--- config.mk ---
export PLATFORM = ihp-sg13g2
export DESIGN_NAME = mul_requester
export DESIGN_NICKNAME = d
export VERILOG_FILES = /design/src/rtl/mul_requester.sv
export SDC_FILE = /design/constraint.sdc
export NUM_CORES = 1
export LEC_CHECK = 0
export BUFFER_PORTS_ARGS = -buffer_cell sg13g2_buf_2
export CORE_ASPECT_RATIO = 1.2
export CORE_MARGIN = 20
export CORE_UTILIZATION = 48
export CTS_CLUSTER_SIZE = 7
export DETAILED_ROUTE_END_ITERATION = 7
export GPL_ROUTABILITY_DRIVEN = 0
export GPL_TIMING_DRIVEN = 0
export PLACE_DENSITY_LB_ADDON = 0.05
export SLEW_MARGIN = 40
export SYNTH_ARGS = -nofsm -noshare
export SYNTH_HDL_FRONTEND = slang
export SYNTH_SLANG_ARGS = --single-unit
--- constraint.sdc ---
create_clock -name Clock -period 4.25 [get_ports Clock]
set_clock_uncertainty 0.05 [all_clocks]
set_input_delay 0.2125 -clock Clock [delete_from_list [all_inputs] [get_ports Clock]]
set_output_delay 0.2125 -clock Clock [all_outputs]
set_load 0.02 [all_outputs]
--- src/rtl/mul_requester.sv ---
// mul_requester: initiator side of the shift-add multiplier handshake.
// Accepts operand pairs (valid/ready), issues a one-cycle valid_data request,
// waits for done_flag, captures the product into a one-entry result register
// and holds ack until the multiplier drops done_flag.
// Optional build macro: MULREQ_TIMEOUT_EN adds a bounded WAIT with abort pulse.
module mul_requester #(
  parameter int unsigned WIDTH          = 32,
  parameter int unsigned TIMEOUT_CYCLES = 64,
  parameter int unsigned CNT_W          = 16
) (
  input  logic               Clock,
  input  logic               Reset,
  input  logic               in_valid,
  output logic               in_ready,
  input  logic [WIDTH-1:0]   in_a,
  input  logic [WIDTH-1:0]   in_b,
  output logic [WIDTH-1:0]   op_a,
  output logic [WIDTH-1:0]   op_b,
  output logic               valid_data,
  input  logic               done_flag,
  input  logic [2*WIDTH-1:0] product,
  output logic               ack,
  output logic               res_valid,
  input  logic               res_ready,
  output logic [2*WIDTH-1:0] res_data,
  output logic [CNT_W-1:0]   done_count,
  output logic               timeout
);

  localparam int unsigned PW = 2 * WIDTH;

  typedef enum logic [1:0] {
    S_IDLE = 2'd0,
    S_REQ  = 2'd1,
    S_WAIT = 2'd2,
    S_ACK  = 2'd3
  } state_e;

  state_e state_q, state_d;

  logic [WIDTH-1:0] op_a_q, op_a_d;
  logic [WIDTH-1:0] op_b_q, op_b_d;
  logic             valid_data_q, valid_data_d;
  logic             ack_q, ack_d;
  logic             res_valid_q, res_valid_d;
  logic [PW-1:0]    res_data_q, res_data_d;
  logic [CNT_W-1:0] done_count_q, done_count_d;

  logic accept_c;
  logic capture_c;
  logic consume_c;
  logic tmo_fire_c;

  // Handshake qualifiers shared by next-state and output logic
  assign accept_c  = (state_q == S_IDLE) && in_valid;
  assign capture_c = (state_q == S_WAIT) && done_flag && (!res_valid_q || res_ready);
  assign consume_c = res_valid_q && res_ready;

`ifdef MULREQ_TIMEOUT_EN
  localparam int unsigned TO_W = $clog2(TIMEOUT_CYCLES + 1);

  logic [TO_W-1:0] wait_cnt_q, wait_cnt_d;
  logic            timeout_q;
  logic            stall_c;

  // A completed product blocked by a full result register is not a hang
  assign stall_c    = done_flag && res_valid_q && !res_ready;
  assign tmo_fire_c = (state_q == S_WAIT) && !capture_c && !stall_c &&
                      (wait_cnt_q == TO_W'(TIMEOUT_CYCLES - 1));

  // WAIT cycle counter: zero outside WAIT, frozen while stalled
  always_comb begin
    wait_cnt_d = wait_cnt_q;
    if (state_q != S_WAIT) begin
      wait_cnt_d = '0;
    end else if (!stall_c) begin
      wait_cnt_d = wait_cnt_q + TO_W'(1);
    end
  end

  // Timeout counter and abort pulse registers
  always_ff @(posedge Clock or posedge Reset) begin
    if (Reset) begin
      wait_cnt_q <= '0;
      timeout_q  <= 1'b0;
    end else begin
      wait_cnt_q <= wait_cnt_d;
      timeout_q  <= tmo_fire_c;
    end
  end

  assign timeout = timeout_q;
`else
  logic unused_cfg;

  assign tmo_fire_c = 1'b0;
  assign unused_cfg = |TIMEOUT_CYCLES;
  assign timeout    = 1'b0;
`endif

  // State register
  always_ff @(posedge Clock or posedge Reset) begin
    if (Reset) begin
      state_q <= S_IDLE;
    end else begin
      state_q <= state_d;
    end
  end

  // Next-state logic
  always_comb begin
    state_d = state_q;
    unique case (state_q)
      S_IDLE: begin
        if (accept_c) begin
          state_d = S_REQ;
        end
      end
      S_REQ: begin
        state_d = S_WAIT;
      end
      S_WAIT: begin
        if (capture_c) begin
          state_d = S_ACK;
        end else if (tmo_fire_c) begin
          state_d = S_IDLE;
        end
      end
      S_ACK: begin
        if (!done_flag) begin
          state_d = S_IDLE;
        end
      end
      default: begin
        state_d = S_IDLE;
      end
    endcase
  end

  // Output next values; strobes are derived from the state being entered
  always_comb begin
    op_a_d       = op_a_q;
    op_b_d       = op_b_q;
    valid_data_d = (state_d == S_REQ);
    ack_d        = (state_d == S_ACK) || tmo_fire_c;
    res_valid_d  = res_valid_q;
    res_data_d   = res_data_q;
    done_count_d = done_count_q;

    if (accept_c) begin
      op_a_d = in_a;
      op_b_d = in_b;
    end

    // Capture wins over a same-cycle consume so the new product stays valid
    if (capture_c) begin
      res_valid_d  = 1'b1;
      res_data_d   = product;
      done_count_d = done_count_q + CNT_W'(1);
    end else if (consume_c) begin
      res_valid_d = 1'b0;
    end
  end

  // Output registers
  always_ff @(posedge Clock or posedge Reset) begin
    if (Reset) begin
      op_a_q       <= '0;
      op_b_q       <= '0;
      valid_data_q <= 1'b0;
      ack_q        <= 1'b0;
      res_valid_q  <= 1'b0;
      res_data_q   <= '0;
      done_count_q <= '0;
    end else begin
      op_a_q       <= op_a_d;
      op_b_q       <= op_b_d;
      valid_data_q <= valid_data_d;
      ack_q        <= ack_d;
      res_valid_q  <= res_valid_d;
      res_data_q   <= res_data_d;
      done_count_q <= done_count_d;
    end
  end

  assign in_ready   = (state_q == S_IDLE);
  assign op_a       = op_a_q;
  assign op_b       = op_b_q;
  assign valid_data = valid_data_q;
  assign ack        = ack_q;
  assign res_valid  = res_valid_q;
  assign res_data   = res_data_q;
  assign done_count = done_count_q;

endmodule

Word level (Yosys, flattened, before mapping)
Cells that the tools add are included.
{ "classes": {"addsub": 1, "n_eq_ne": 5, "muxes": 6, "n_reduce_logical": 8} }
{ "op_table": {"columns": ["op", "count"], "rows": [
  ["16-bit by 1-bit adder with 16-bit output, second input constant", 1],
  ["2-bit case mux with 4 select lines", 1],
  ["2-bit equality test, second input constant", 3],
  ["2-bit 2-to-1 mux", 3],
  ["2-bit by 1-bit equality test with 1-bit output, second input constant", 2],
  ["1-bit logical AND", 4],
  ["2-bit logical NOT", 1],
  ["1-bit 2-to-1 mux", 2],
  ["2-bit nonzero test", 1],
  ["1-bit logical NOT", 1],
  ["1-bit logical OR", 1]
]} }
{ "word_totals": {"register_bits": 149, "output_inout_bits": 149} }

Depth between registers and ports, before layout
Gate-level depths: netlist of the first run.
{ "depth": {"ltp_word": 6, "ltp_mapped": 5, "mapped_depth_nobuf": 4} }

Least setup slack after synthesis of the first run
OpenSTA, ideal clock, no wires.
{ "synth_path": {"kind": "input to register", "from": "input done_flag", "to": "register done_count_q[14], in the netlist done_count[14]", "arrival_time_ns": 0.943, "required_time_ns": 4.075, "setup_slack_ns": 3.132, "cell_stages": 5, "n_path_buf": 1, "cell_sequence": "nand3b_1 > nor4_2 > buf_8 > nand4_1 > xnor2_1"} }
{ "synth_via": {"elab_chain_len": 2} }
{ "synth_lines": {"columns": ["item", "line_no", "rtl"], "rows": [
  ["from (decl)", "20", "input logic done_flag,"],
  ["1-bit logical AND (2 in series)", "56", "assign capture_c = (state_q == S_WAIT) && done_flag && (!res_valid_q || res_ready);"],
  ["to (signal assigned)", "182", "done_count_q <= done_count_d;"],
  ["to (decl)", "47", "logic [CNT_W-1:0] done_count_q, done_count_d;"]
]} }
No other way between the ends.
A chain may end at the register's enable or synchronous reset.

Final worst setup path of the first run
{ "layout_path": {"from": "input done_flag", "to": "register res_data_q[14], in the netlist res_data[14]"} }
{ "layout_via": {"elab_chain_len": 2} }
{ "layout_lines": {"columns": ["item", "line_no", "rtl"], "rows": [
  ["1-bit logical AND (2 in series)", "56", null],
  ["to (signal assigned)", "181", "res_data_q <= res_data_d;"],
  ["to (decl)", "46", "logic [PW-1:0] res_data_q, res_data_d;"]
]} }
No other way between the ends.

==> run metrics, run 1 <==
status=complete, but fails checks; violated checks=max-fanout violations; crit-path cells=dlygate4sd3_1 > buf_2 > nand3b_1 > nor2_2 > buf_2 > buf_1 > buf_8 > buf_1 > mux2_1; Post-Syn Area per Cell=30.1 sq um; worst min path class=primary input to register; Reg clk slew, reported paths=30 ps; LEAKAGE=447 nW; count of final setup violators=0; maximum vdd drop=7300 uV; Tcrit/Tclk final=44.0%; r2r setup slk=2460 ps; Synth Instances=345; total gr overflow=0; max-fanout violation count=1; simple-gate area share of the yosys netlist=2.76%; vias after detailed routing=4744; Reg2Reg Depth=7; largest family of logic cells by synthesized area=multiplexers; Ports=282; hold path startpoint=in_a[18]; top cells by area, synth=dfrbpq_1 (70%), mux2_1 (22%), xnor2_1 (2.0%); final setup TNS=0 ps; Initial Util=50.0%; post-route insts no fill=852; wire length on Metal3=12400 um; initial antenna violation count=0; final net count=976; critical register-to-register path startpoint=state_q[0]; crit-path max cell delay=360 ps; H-tree levels=5; total CTS buffers=49; final instance area=0.0169 sq mm; Synth cell types=23; CTS tree=done; crit path kind=primary input to register; FMAX=0.534 GHz; maxcap violations=0; max-slew violations=0; most frequent cell after synthesis=dfrbpq_1; CP Data Required Time=4450 ps; first-pass GRT wire length=42500 um; Detailed Routing Iterations Pass 1=4; core area=0.0208 sq mm; Inserted Diodes=0; crit start category=primary input; Mapped Area=0.0104 sq mm; hold path endpoint=op_a[18]; leading area contributor after synthesis=dfrbpq_1; vias in the first global route=5158; slew at the pin closest to its max-slew limit=286 ps; Die Area=0.0351 sq mm; insertion delay to the later sink of the worst-skew pair=370 ps; Root Buffer=buf_8; Rows=41; Crit-path slowest cell=dlygate4sd3_1; clk sinks=149; hpwl dp=19700 um; drc violations=0; Die X=174 um; Top FF cell, synth=dfrbpq_1; Util after Layout=81.2%; Die Y-Extent=201 um; Pwr Density=377 mW/mm^2; antenna-violating nets left=0; Compound-Gate Fraction of Synth Area=0.175%; WL/cell=34.9 um; CP endpoint kind=register; XOR/XNOR share of the synthesized area=2.24%; mux cell area share after synthesis=22.4%; DRT iter0 DRCs=239; Metal4 WL=955 um; Slew HR=88.6%; syn_nets=478; RSZ-0062 raised after global routing=no; Yosys warning count=1; most frequent cells after synthesis=dfrbpq_1 (149), mux2_1 (128), xnor2_1 (14); Synth-to-Final Area Change=62.4%; share of the synthesized area in the top cell type=70.3%; Resize count post-CTS=0; CP Max Fanout=8; number of buffers added on ports=280; placed cell areas=0.0132 sq mm; Tot Pwr=6.36 mW; wl on Metal2=16400 um; drt total wl=29700 um; Max clock buf depth=3; placed cell count=664; fraction of layout cells with a size suffix above 1=40.4%; GRT Overall Usage=11.2%; worst r2r dst=res_data[14]; Yosys reg bits=149; worst hold stages=2; maximum number of pins on one net before global-route repair=17; TAP cells=0; fin crit period=1870 ps; via density per instance=5.57; final-report hold violation count=0; sequential area share after synthesis=70.3%; Arr. time, crit path=2070 ps
-- routing by layer --
layer	share of wire (%)	track usage [%]
Metal5	0	0
Metal4	3.2	0.357
Metal3	42	16.3
Metal2	55	30.1
-- worst max-delay path: cells and delay by family --
family | cells | cell delay [ps]
AND/OR/NAND/NOR | 2 | 370
buffers and inverters | 6 | 1250
multiplexers | 1 | 230
-- registers in the layout, indices dropped and copies added, names as in the netlist --
signal	cells
ack	1
done_count	16
op_a	32
op_b	32
res_data	64
res_valid	1
state_q	2
valid_data	1
-- power by group --
part / switching [mW] / internal, mW
Clock: 0.494 / 1.12
Sequential: 0.240 / 2.79
Combinational: 0.862 / 0.857
-- cell families after synthesis --
| logic type | Yosys count |
|---|---|
| AND/OR/NAND/NOR | 29 |
| flip-flops | 149 |
| multiplexers | 128 |
| other | 1 |
| XOR/XNOR | 16 |
| buffers and inverters | 20 |
| AO/OA/AOI/OAI | 2 |
-- stage by stage --
stage	hold WS (ps)	setup slack, ps
3_5_place_dp	231	2420
6_report	14.8	2380
5_1_grt	16.5	2290
3_3_place_gp	222	365
2_1_floorplan	222	1240
4_1_cts	1.49	2400
-- worst max path at each step --
stage / startpoint / end / slack, ps / depth (start not counted)
after floorplan: Reset / ack / 1240 / 1
after global placement: Reset / res_data[56] / 370 / 2
after detailed placement: done_flag / res_data[15] / 2420 / 8
after CTS: done_flag / res_data[15] / 2400 / 9
after global routing: done_flag / res_data[17] / 2290 / 9
final: done_flag / res_data[14] / 2380 / 9
-- cell type report --
| class | count | area (sq um) |
|---|---|---|
| plain buffers | 16 | 198 |
| clock buffers | 49 | 1500 |
| clock inverters | 11 | 59.9 |
| fillers | 639 | 3890 |
| inverters | 4 | 21.8 |
| multi-input cells | 175 | 2860 |
| flip-flops and latches | 149 | 7300 |
| tie cells | 1 | 7.26 |
| repair buffers | 447 | 4910 |
-- repair_timing --
action / in CTS / in global routing
setup buffers: 0 / 0
hold endpoints to repair: 127 / 1
hold buffers: 127 / 1
-- layout by cell type (no fill, tap or decap), drive strengths merged --
| master | instances |
|---|---|
| xor2 | 2 |
| nand3b | 1 |
| nor2b | 2 |
| mux2 | 128 |
| dfrbpq | 149 |
| dlygate4sd3 | 128 |
| xnor2 | 14 |
| nor4 | 1 |
| nand2b | 1 |
| and4 | 2 |
| buf | 384 |
| and2 | 2 |
| nand2 | 6 |
| nand4 | 4 |
| or2 | 1 |
| tielo | 1 |
| inv | 15 |
| a21oi | 2 |
| nand3 | 6 |
| nor2 | 2 |
| nor3 | 1 |
No activity file was read; power rests on OpenSTA's default activity.
==> run 2, diff against run 1 <==
==> constraint.sdc (replaced) <==
create_clock -name Clock -period 1.85 [get_ports Clock]
set_clock_uncertainty 0.05 [all_clocks]
set_input_delay 0.0925 -clock Clock [delete_from_list [all_inputs] [get_ports Clock]]
set_output_delay 0.0925 -clock Clock [all_outputs]
set_load 0.02 [all_outputs]
==> run 2 against run 1 <==
  * The run still ends with max-fanout violations unresolved
  * Die area unchanged
  * Sequential cell count unchanged
  * Worst hold slack better by 27 ps
  * Non-clock buffer count up 3
  * Final area up 0.26%
  * First-iteration DRC count down 14%
  * Sequential power up 130%
  * Critical endpoint is now res_data[31]
  * Highest routed layer unchanged
==> run metrics, run 2 (synthesized netlist as in run 1, its figures left out) <==
critical register-to-register path startpoint=state_q[1]; FMAX=0.608 GHz; number of flip-flops in the largest register=64; initial antenna violation count=0; Metal2 GRT Util=28.7%; CP Data Required Time=2040 ps; grt peak-use layer=Metal2; fin crit period=1640 ps; via density per instance=5.48; crit start category=register; Synth-to-Final Area Change=62.8%; TAP cells=0; global routing usage on Metal4=0.159%; worst path buffer plus inverter count=4; hpwl dp=19700 um; insertion delay to the later sink of the worst-skew pair=360 ps; clk sinks=149; fraction of layout cells with a size suffix above 1=40.5%; maxcap violations=0; P_int=11.0 mW; CTS tree=done; RSZ-0062 raised after global routing=no; total gr overflow=0; Reg clk slew, reported paths=30 ps; antenna-violating nets left=0; switching share of power=24.6%; final-report hold violation count=0; most frequent cells in the layout=buf_2 (290), dfrbpq_1 (149), dlygate4sd3_1 (130); Slew HR=89.6%; Comb pwr share=27.0%; DRT iter0 DRCs=205; first-pass GRT wire length=41400 um; Die X=174 um; Initial Util=50.0%; crit-path leading delay family=buffers and inverters; core area=0.0208 sq mm; most frequent CP cell=buf_2; vias after detailed routing=4688; max-fanout violation count=1; Max clock buf depth=3; Die Y-Extent=201 um; Ports=282; status=complete, but fails checks; Tot Pwr=14.5 mW; drt total wl=28300 um; crit path kind=register to register; final net count=979; Inserted Diodes=0; Tcrit/Tclk final=88.8%; Pwr Density=860 mW/mm^2; CP endpoint kind=register; count of final setup violators=0; Switching Power=3.58 mW; max-slew violations=0; maximum vdd drop=11700 uV; number of buffers added on ports=280; LEAKAGE=446 nW; CP Max Fanout=8; Clk pwr share=25.3%; commonest non-fill, non-tap cell in the layout=buf_2; hold path startpoint=in_valid; Critical path origin=state_q[1]; Detailed Routing Iterations Pass 1=4; vias in the first global route=5130; Die Area=0.0351 sq mm; total CTS buffers=49; Layout fillers=634; Seq pwr share=47.8%; Arr. time, crit path=1830 ps; Rows=41; crit-path cells=nand3b_1 > nor2_2 > buf_2 > buf_2 > buf_8 > buf_1 > mux2_1; maximum number of pins on one net before global-route repair=17; GR Util Metal3=16.1%; final setup TNS=0 ps; crit-path max cell delay=240 ps; Root Buffer=buf_8; WL/cell=33.1 um; violated checks=max-fanout violations; H-tree levels=5; slew at the pin closest to its max-slew limit=260 ps; drc violations=0; worst min path class=primary input to register; Crit-path slowest cell=mux2_1; GRT Overall Usage=10.8%
[run 2: changes by cell type in the layout (fill, tap and decap cells not counted)]
cell and change:
dlygate4sd3_1 +2, buf_2 +1, inv_1 -1, inv_2 +1
[run 2: metal layers]
layer / vias up / routed length, um
Metal1: 2355 / -
Metal5: - / 0
Metal4: 0 / 396
Metal2: 2271 / 15700
Metal3: 62 / 12200
[run 2: power groups by stage]
stage / combinational [mW] / sequential (mW) / clock, mW
2_1_floorplan: 1.26 / 7.69 / 0
3_3_place_gp: 3.63 / 6.92 / 0
3_5_place_dp: 3.72 / 6.92 / 0
4_1_cts: 3.89 / 6.92 / 3.69
5_1_grt: 4.13 / 7.06 / 3.84
6_report: 3.92 / 6.94 / 3.67
[run 2: through the flow]
step,cells,hold WS (ps),setup WS (ps),instance area (sq um),utilization (%)
floorplan,345,135,204,10400,-
finish,855,41.7,206,16900,81.5
global route,855,49.7,68.2,16900,81.5
detailed placement,665,221,122,13200,63.7
CTS,855,37.7,125,16900,81.4
global placement,625,222,-300,12900,62.3
[run 2: area by class of cell]
cell class	count	area, sq um	share of cell area (%)
Sequential cell	149	7300	43.2
Clock buffer	49	1500	8.90
Inverter	4	23.6	0.140
Multi-Input combinational cell	175	2860	16.9
Buffer	16	198	1.17
Clock inverter	11	59.9	0.354
Timing Repair Buffer	450	4960	29.3
Tie cell	1	7.26	0.0429
[run 2: timing repair]
item | in CTS | in global routing
endpoints found under the setup margin | 0 | 22
setup buffers | 0 | 0
hold buffers | 130 | 0
hold endpoints to repair | 132 | 0
resized for setup | 0 | 1
[run 2: worst paths after layout]
kind                             endpoint  slack (ps)  depth (start not counted)
max                          res_data[31]         210                          7
min                              op_b[27]          40                          4
max reg2reg                  res_data[31]         210                          7
min reg2reg                done_count[15]         230                          1
max in group asynchronous        op_a[21]         880                          7
min in group asynchronous     res_data[6]         160                          4
[run 2: tightest hold or removal path, cell delays in order]
cell and delay (ps):
buf_2 60, nand2_1 40, buf_1 100, mux2_1 110
==> run 3, diff against run 2 <==
--- a/config.mk
+++ b/config.mk
@@ -5,6 +5,7 @@
 export SDC_FILE = /design/constraint.sdc
 export NUM_CORES = 1
 export LEC_CHECK = 0
+export ABC_AREA = 1
 export BUFFER_PORTS_ARGS = -buffer_cell sg13g2_buf_2
 export CORE_ASPECT_RATIO = 1.2
 export CORE_MARGIN = 20
==> run 3 against run 2 <==
  * The run still ends with max-fanout violations unresolved
  * Core utilization up 0.11 points
  * Wire length up 3.2%
  * Via count up 0.77%
  * Largest power group unchanged
  * First-iteration DRC count down 0.49%
  * Global-route usage up 0.21 points
  * Sequential cell count unchanged
  * Highest routed layer unchanged
  * Setup slack worse by 51 ps
  * Count of clock-buffer cells in the layout unchanged
  * Critical path depth up 4
==> run metrics, run 3 <==
vias after detailed routing=4724; total gr overflow=0; clk sinks=149; Yosys warning count=1; count of final setup violators=0; sequential area share after synthesis=70.2%; share of the synthesized area in the top cell type=70.2%; switching share of power=25.0%; Arr. time, crit path=1890 ps; TAP cells=0; CP endpoint kind=register; number of buffers added on ports=280; violated checks=max-fanout violations; Die Y-Extent=201 um; final-report hold violation count=0; drt total wl=29200 um; Switching Power=3.68 mW; total CTS buffers=49; commonest non-fill, non-tap cell in the layout=buf_2; Tcrit/Tclk final=91.6%; via density per instance=5.43; Ports=282; Post-Syn Area per Cell=29.0 sq um; Top FF cell, synth=dfrbpq_1; crit path kind=primary input to register; top cells by area, synth=dfrbpq_1 (70%), mux2_1 (22%), buf_4 (1.1%); P_int=11.0 mW; most frequent cell after synthesis=dfrbpq_1; Seq pwr share=47.4%; initial antenna violation count=0; drc violations=0; most frequent cells after synthesis=dfrbpq_1 (149), mux2_1 (128), nand2_1 (14); fin crit period=1690 ps; Die X=174 um; hpwl dp=20300 um; syn_nets=492; fraction of layout cells with a size suffix above 1=40.1%; Clk pwr share=25.1%; worst min path class=primary input to register; Critical path origin=res_ready; Die Area=0.0351 sq mm; Initial Util=50.1%; maxcap violations=0; slew at the pin closest to its max-slew limit=246 ps; CP Data Required Time=2040 ps; number of flip-flops in the largest register=64; FMAX=0.590 GHz; Pwr Density=870 mW/mm^2; LEAKAGE=447 nW; core area=0.0208 sq mm; Mapped Area=0.0104 sq mm; final net count=994; insertion delay to the later sink of the worst-skew pair=370 ps; first-pass GRT wire length=41700 um; Tot Pwr=14.7 mW; Root Buffer=buf_8; Max clock buf depth=3; most frequent cells in the layout=buf_2 (288), dfrbpq_1 (149), dlygate4sd3_1 (130); Rows=41; leading area contributor after synthesis=dfrbpq_1; status=complete, but fails checks; Yosys reg bits=149; critical register-to-register path startpoint=state_q[0]; Reg clk slew, reported paths=20 ps; max-fanout violation count=1; final instance area=0.0169 sq mm; hold path startpoint=in_valid; Synth cell types=21; post-route insts no fill=870; placed cell areas=0.0132 sq mm; Inserted Diodes=0; Synth Instances=359; RSZ-0062 raised after global routing=no; GRT Overall Usage=11.0%; Comb pwr share=27.6%; max-slew violations=0; Slew HR=90.2%; Synth-to-Final Area Change=62.8%; WL/cell=33.5 um; antenna-violating nets left=0; crit start category=primary input; postcts setup bufs=0; H-tree levels=5; CTS tree=done; vias in the first global route=5239; maximum vdd drop=6460 uV; placed cell count=680; CP Max Fanout=8; DRT iter0 DRCs=204; maximum number of pins on one net before global-route repair=17; Detailed Routing Iterations Pass 1=4; Layout fillers=628
[run 3: routing by layer]
layer	routed length, um	GRT usage [%]	part of all wire, %
Metal2	15400	27.9	53
Metal3	13200	17.3	45
Metal4	543	0.421	1.9
Metal5	0	0	0
[run 3: per-stage QoR]
step,hold WS (ps),setup TNS [ps],utilization (%),setup WS (ps)
after floorplan,165,0,-,204
after global placement,223,-35960,62.4,-261
after detailed placement,225,0,63.8,2.12
after CTS,51.5,0,81.6,3.91
after global routing,45.1,0,81.6,53.3
final,62.6,0,81.6,156
[run 3: cell type report]
| cell class | count | area [sq um] | share of cell area, % |
|---|---|---|---|
| clock inverters | 11 | 59.9 | 0.354 |
| clock buffers | 49 | 1500 | 8.88 |
| flip-flops and latches | 149 | 7300 | 43.1 |
| multi-input cells | 180 | 2840 | 16.8 |
| tie cells | 1 | 7.26 | 0.0429 |
| repair buffers | 451 | 4960 | 29.3 |
| inverters | 13 | 74.4 | 0.439 |
| plain buffers | 16 | 187 | 1.10 |
[run 3: logic make-up after synthesis]
logic type                count (synthesis)  synth area share [%]
xor gates and xnor gates                 11                  1.53
buffers and inverters                    29                  2.49
other                                     1                0.0698
AOI/OAI and AO/OA                         6                 0.523
DFF                                     149                  70.2
muxes                                   128                  22.3
and+or+nand+nor                          35                  2.88
[run 3: timing repair]
item	in CTS	in global routing
resized for setup	0	1
setup endpoints to repair	0	5
hold buffers	130	0
endpoints found under the hold margin	132	0
[run 3: path summary, 6_finish.rpt]
path | slack, ps | cells after the start | to
min in group asynchronous | 190 | 4 | op_a[8]
worst max register to register | 160 | 10 | res_data[0]
worst min-delay path | 60 | 4 | op_b[27]
worst min register to register | 230 | 1 | done_count[15]
max in group asynchronous | 910 | 7 | res_data[13]
worst max-delay path | 160 | 11 | res_data[0]
[run 3: critical path, stage by stage]
cell and delay, ps:
dlygate4sd3_1 380, buf_2 80, nand2b_1 100, nand2_1 60, buf_4 100, buf_1 200, buf_4 170, buf_2 170
buf_4 140, buf_1 190, mux2_1 220
[run 3: power by group through the flow]
stage | combinational, mW | sequential, mW | clock, mW
finish | 4.06 | 6.97 | 3.69
global route | 4.31 | 7.08 | 3.85
CTS | 4.05 | 6.95 | 3.70
detailed placement | 3.87 | 6.95 | 0
global placement | 3.76 | 6.94 | 0
floorplan | 1.35 | 7.73 | 0
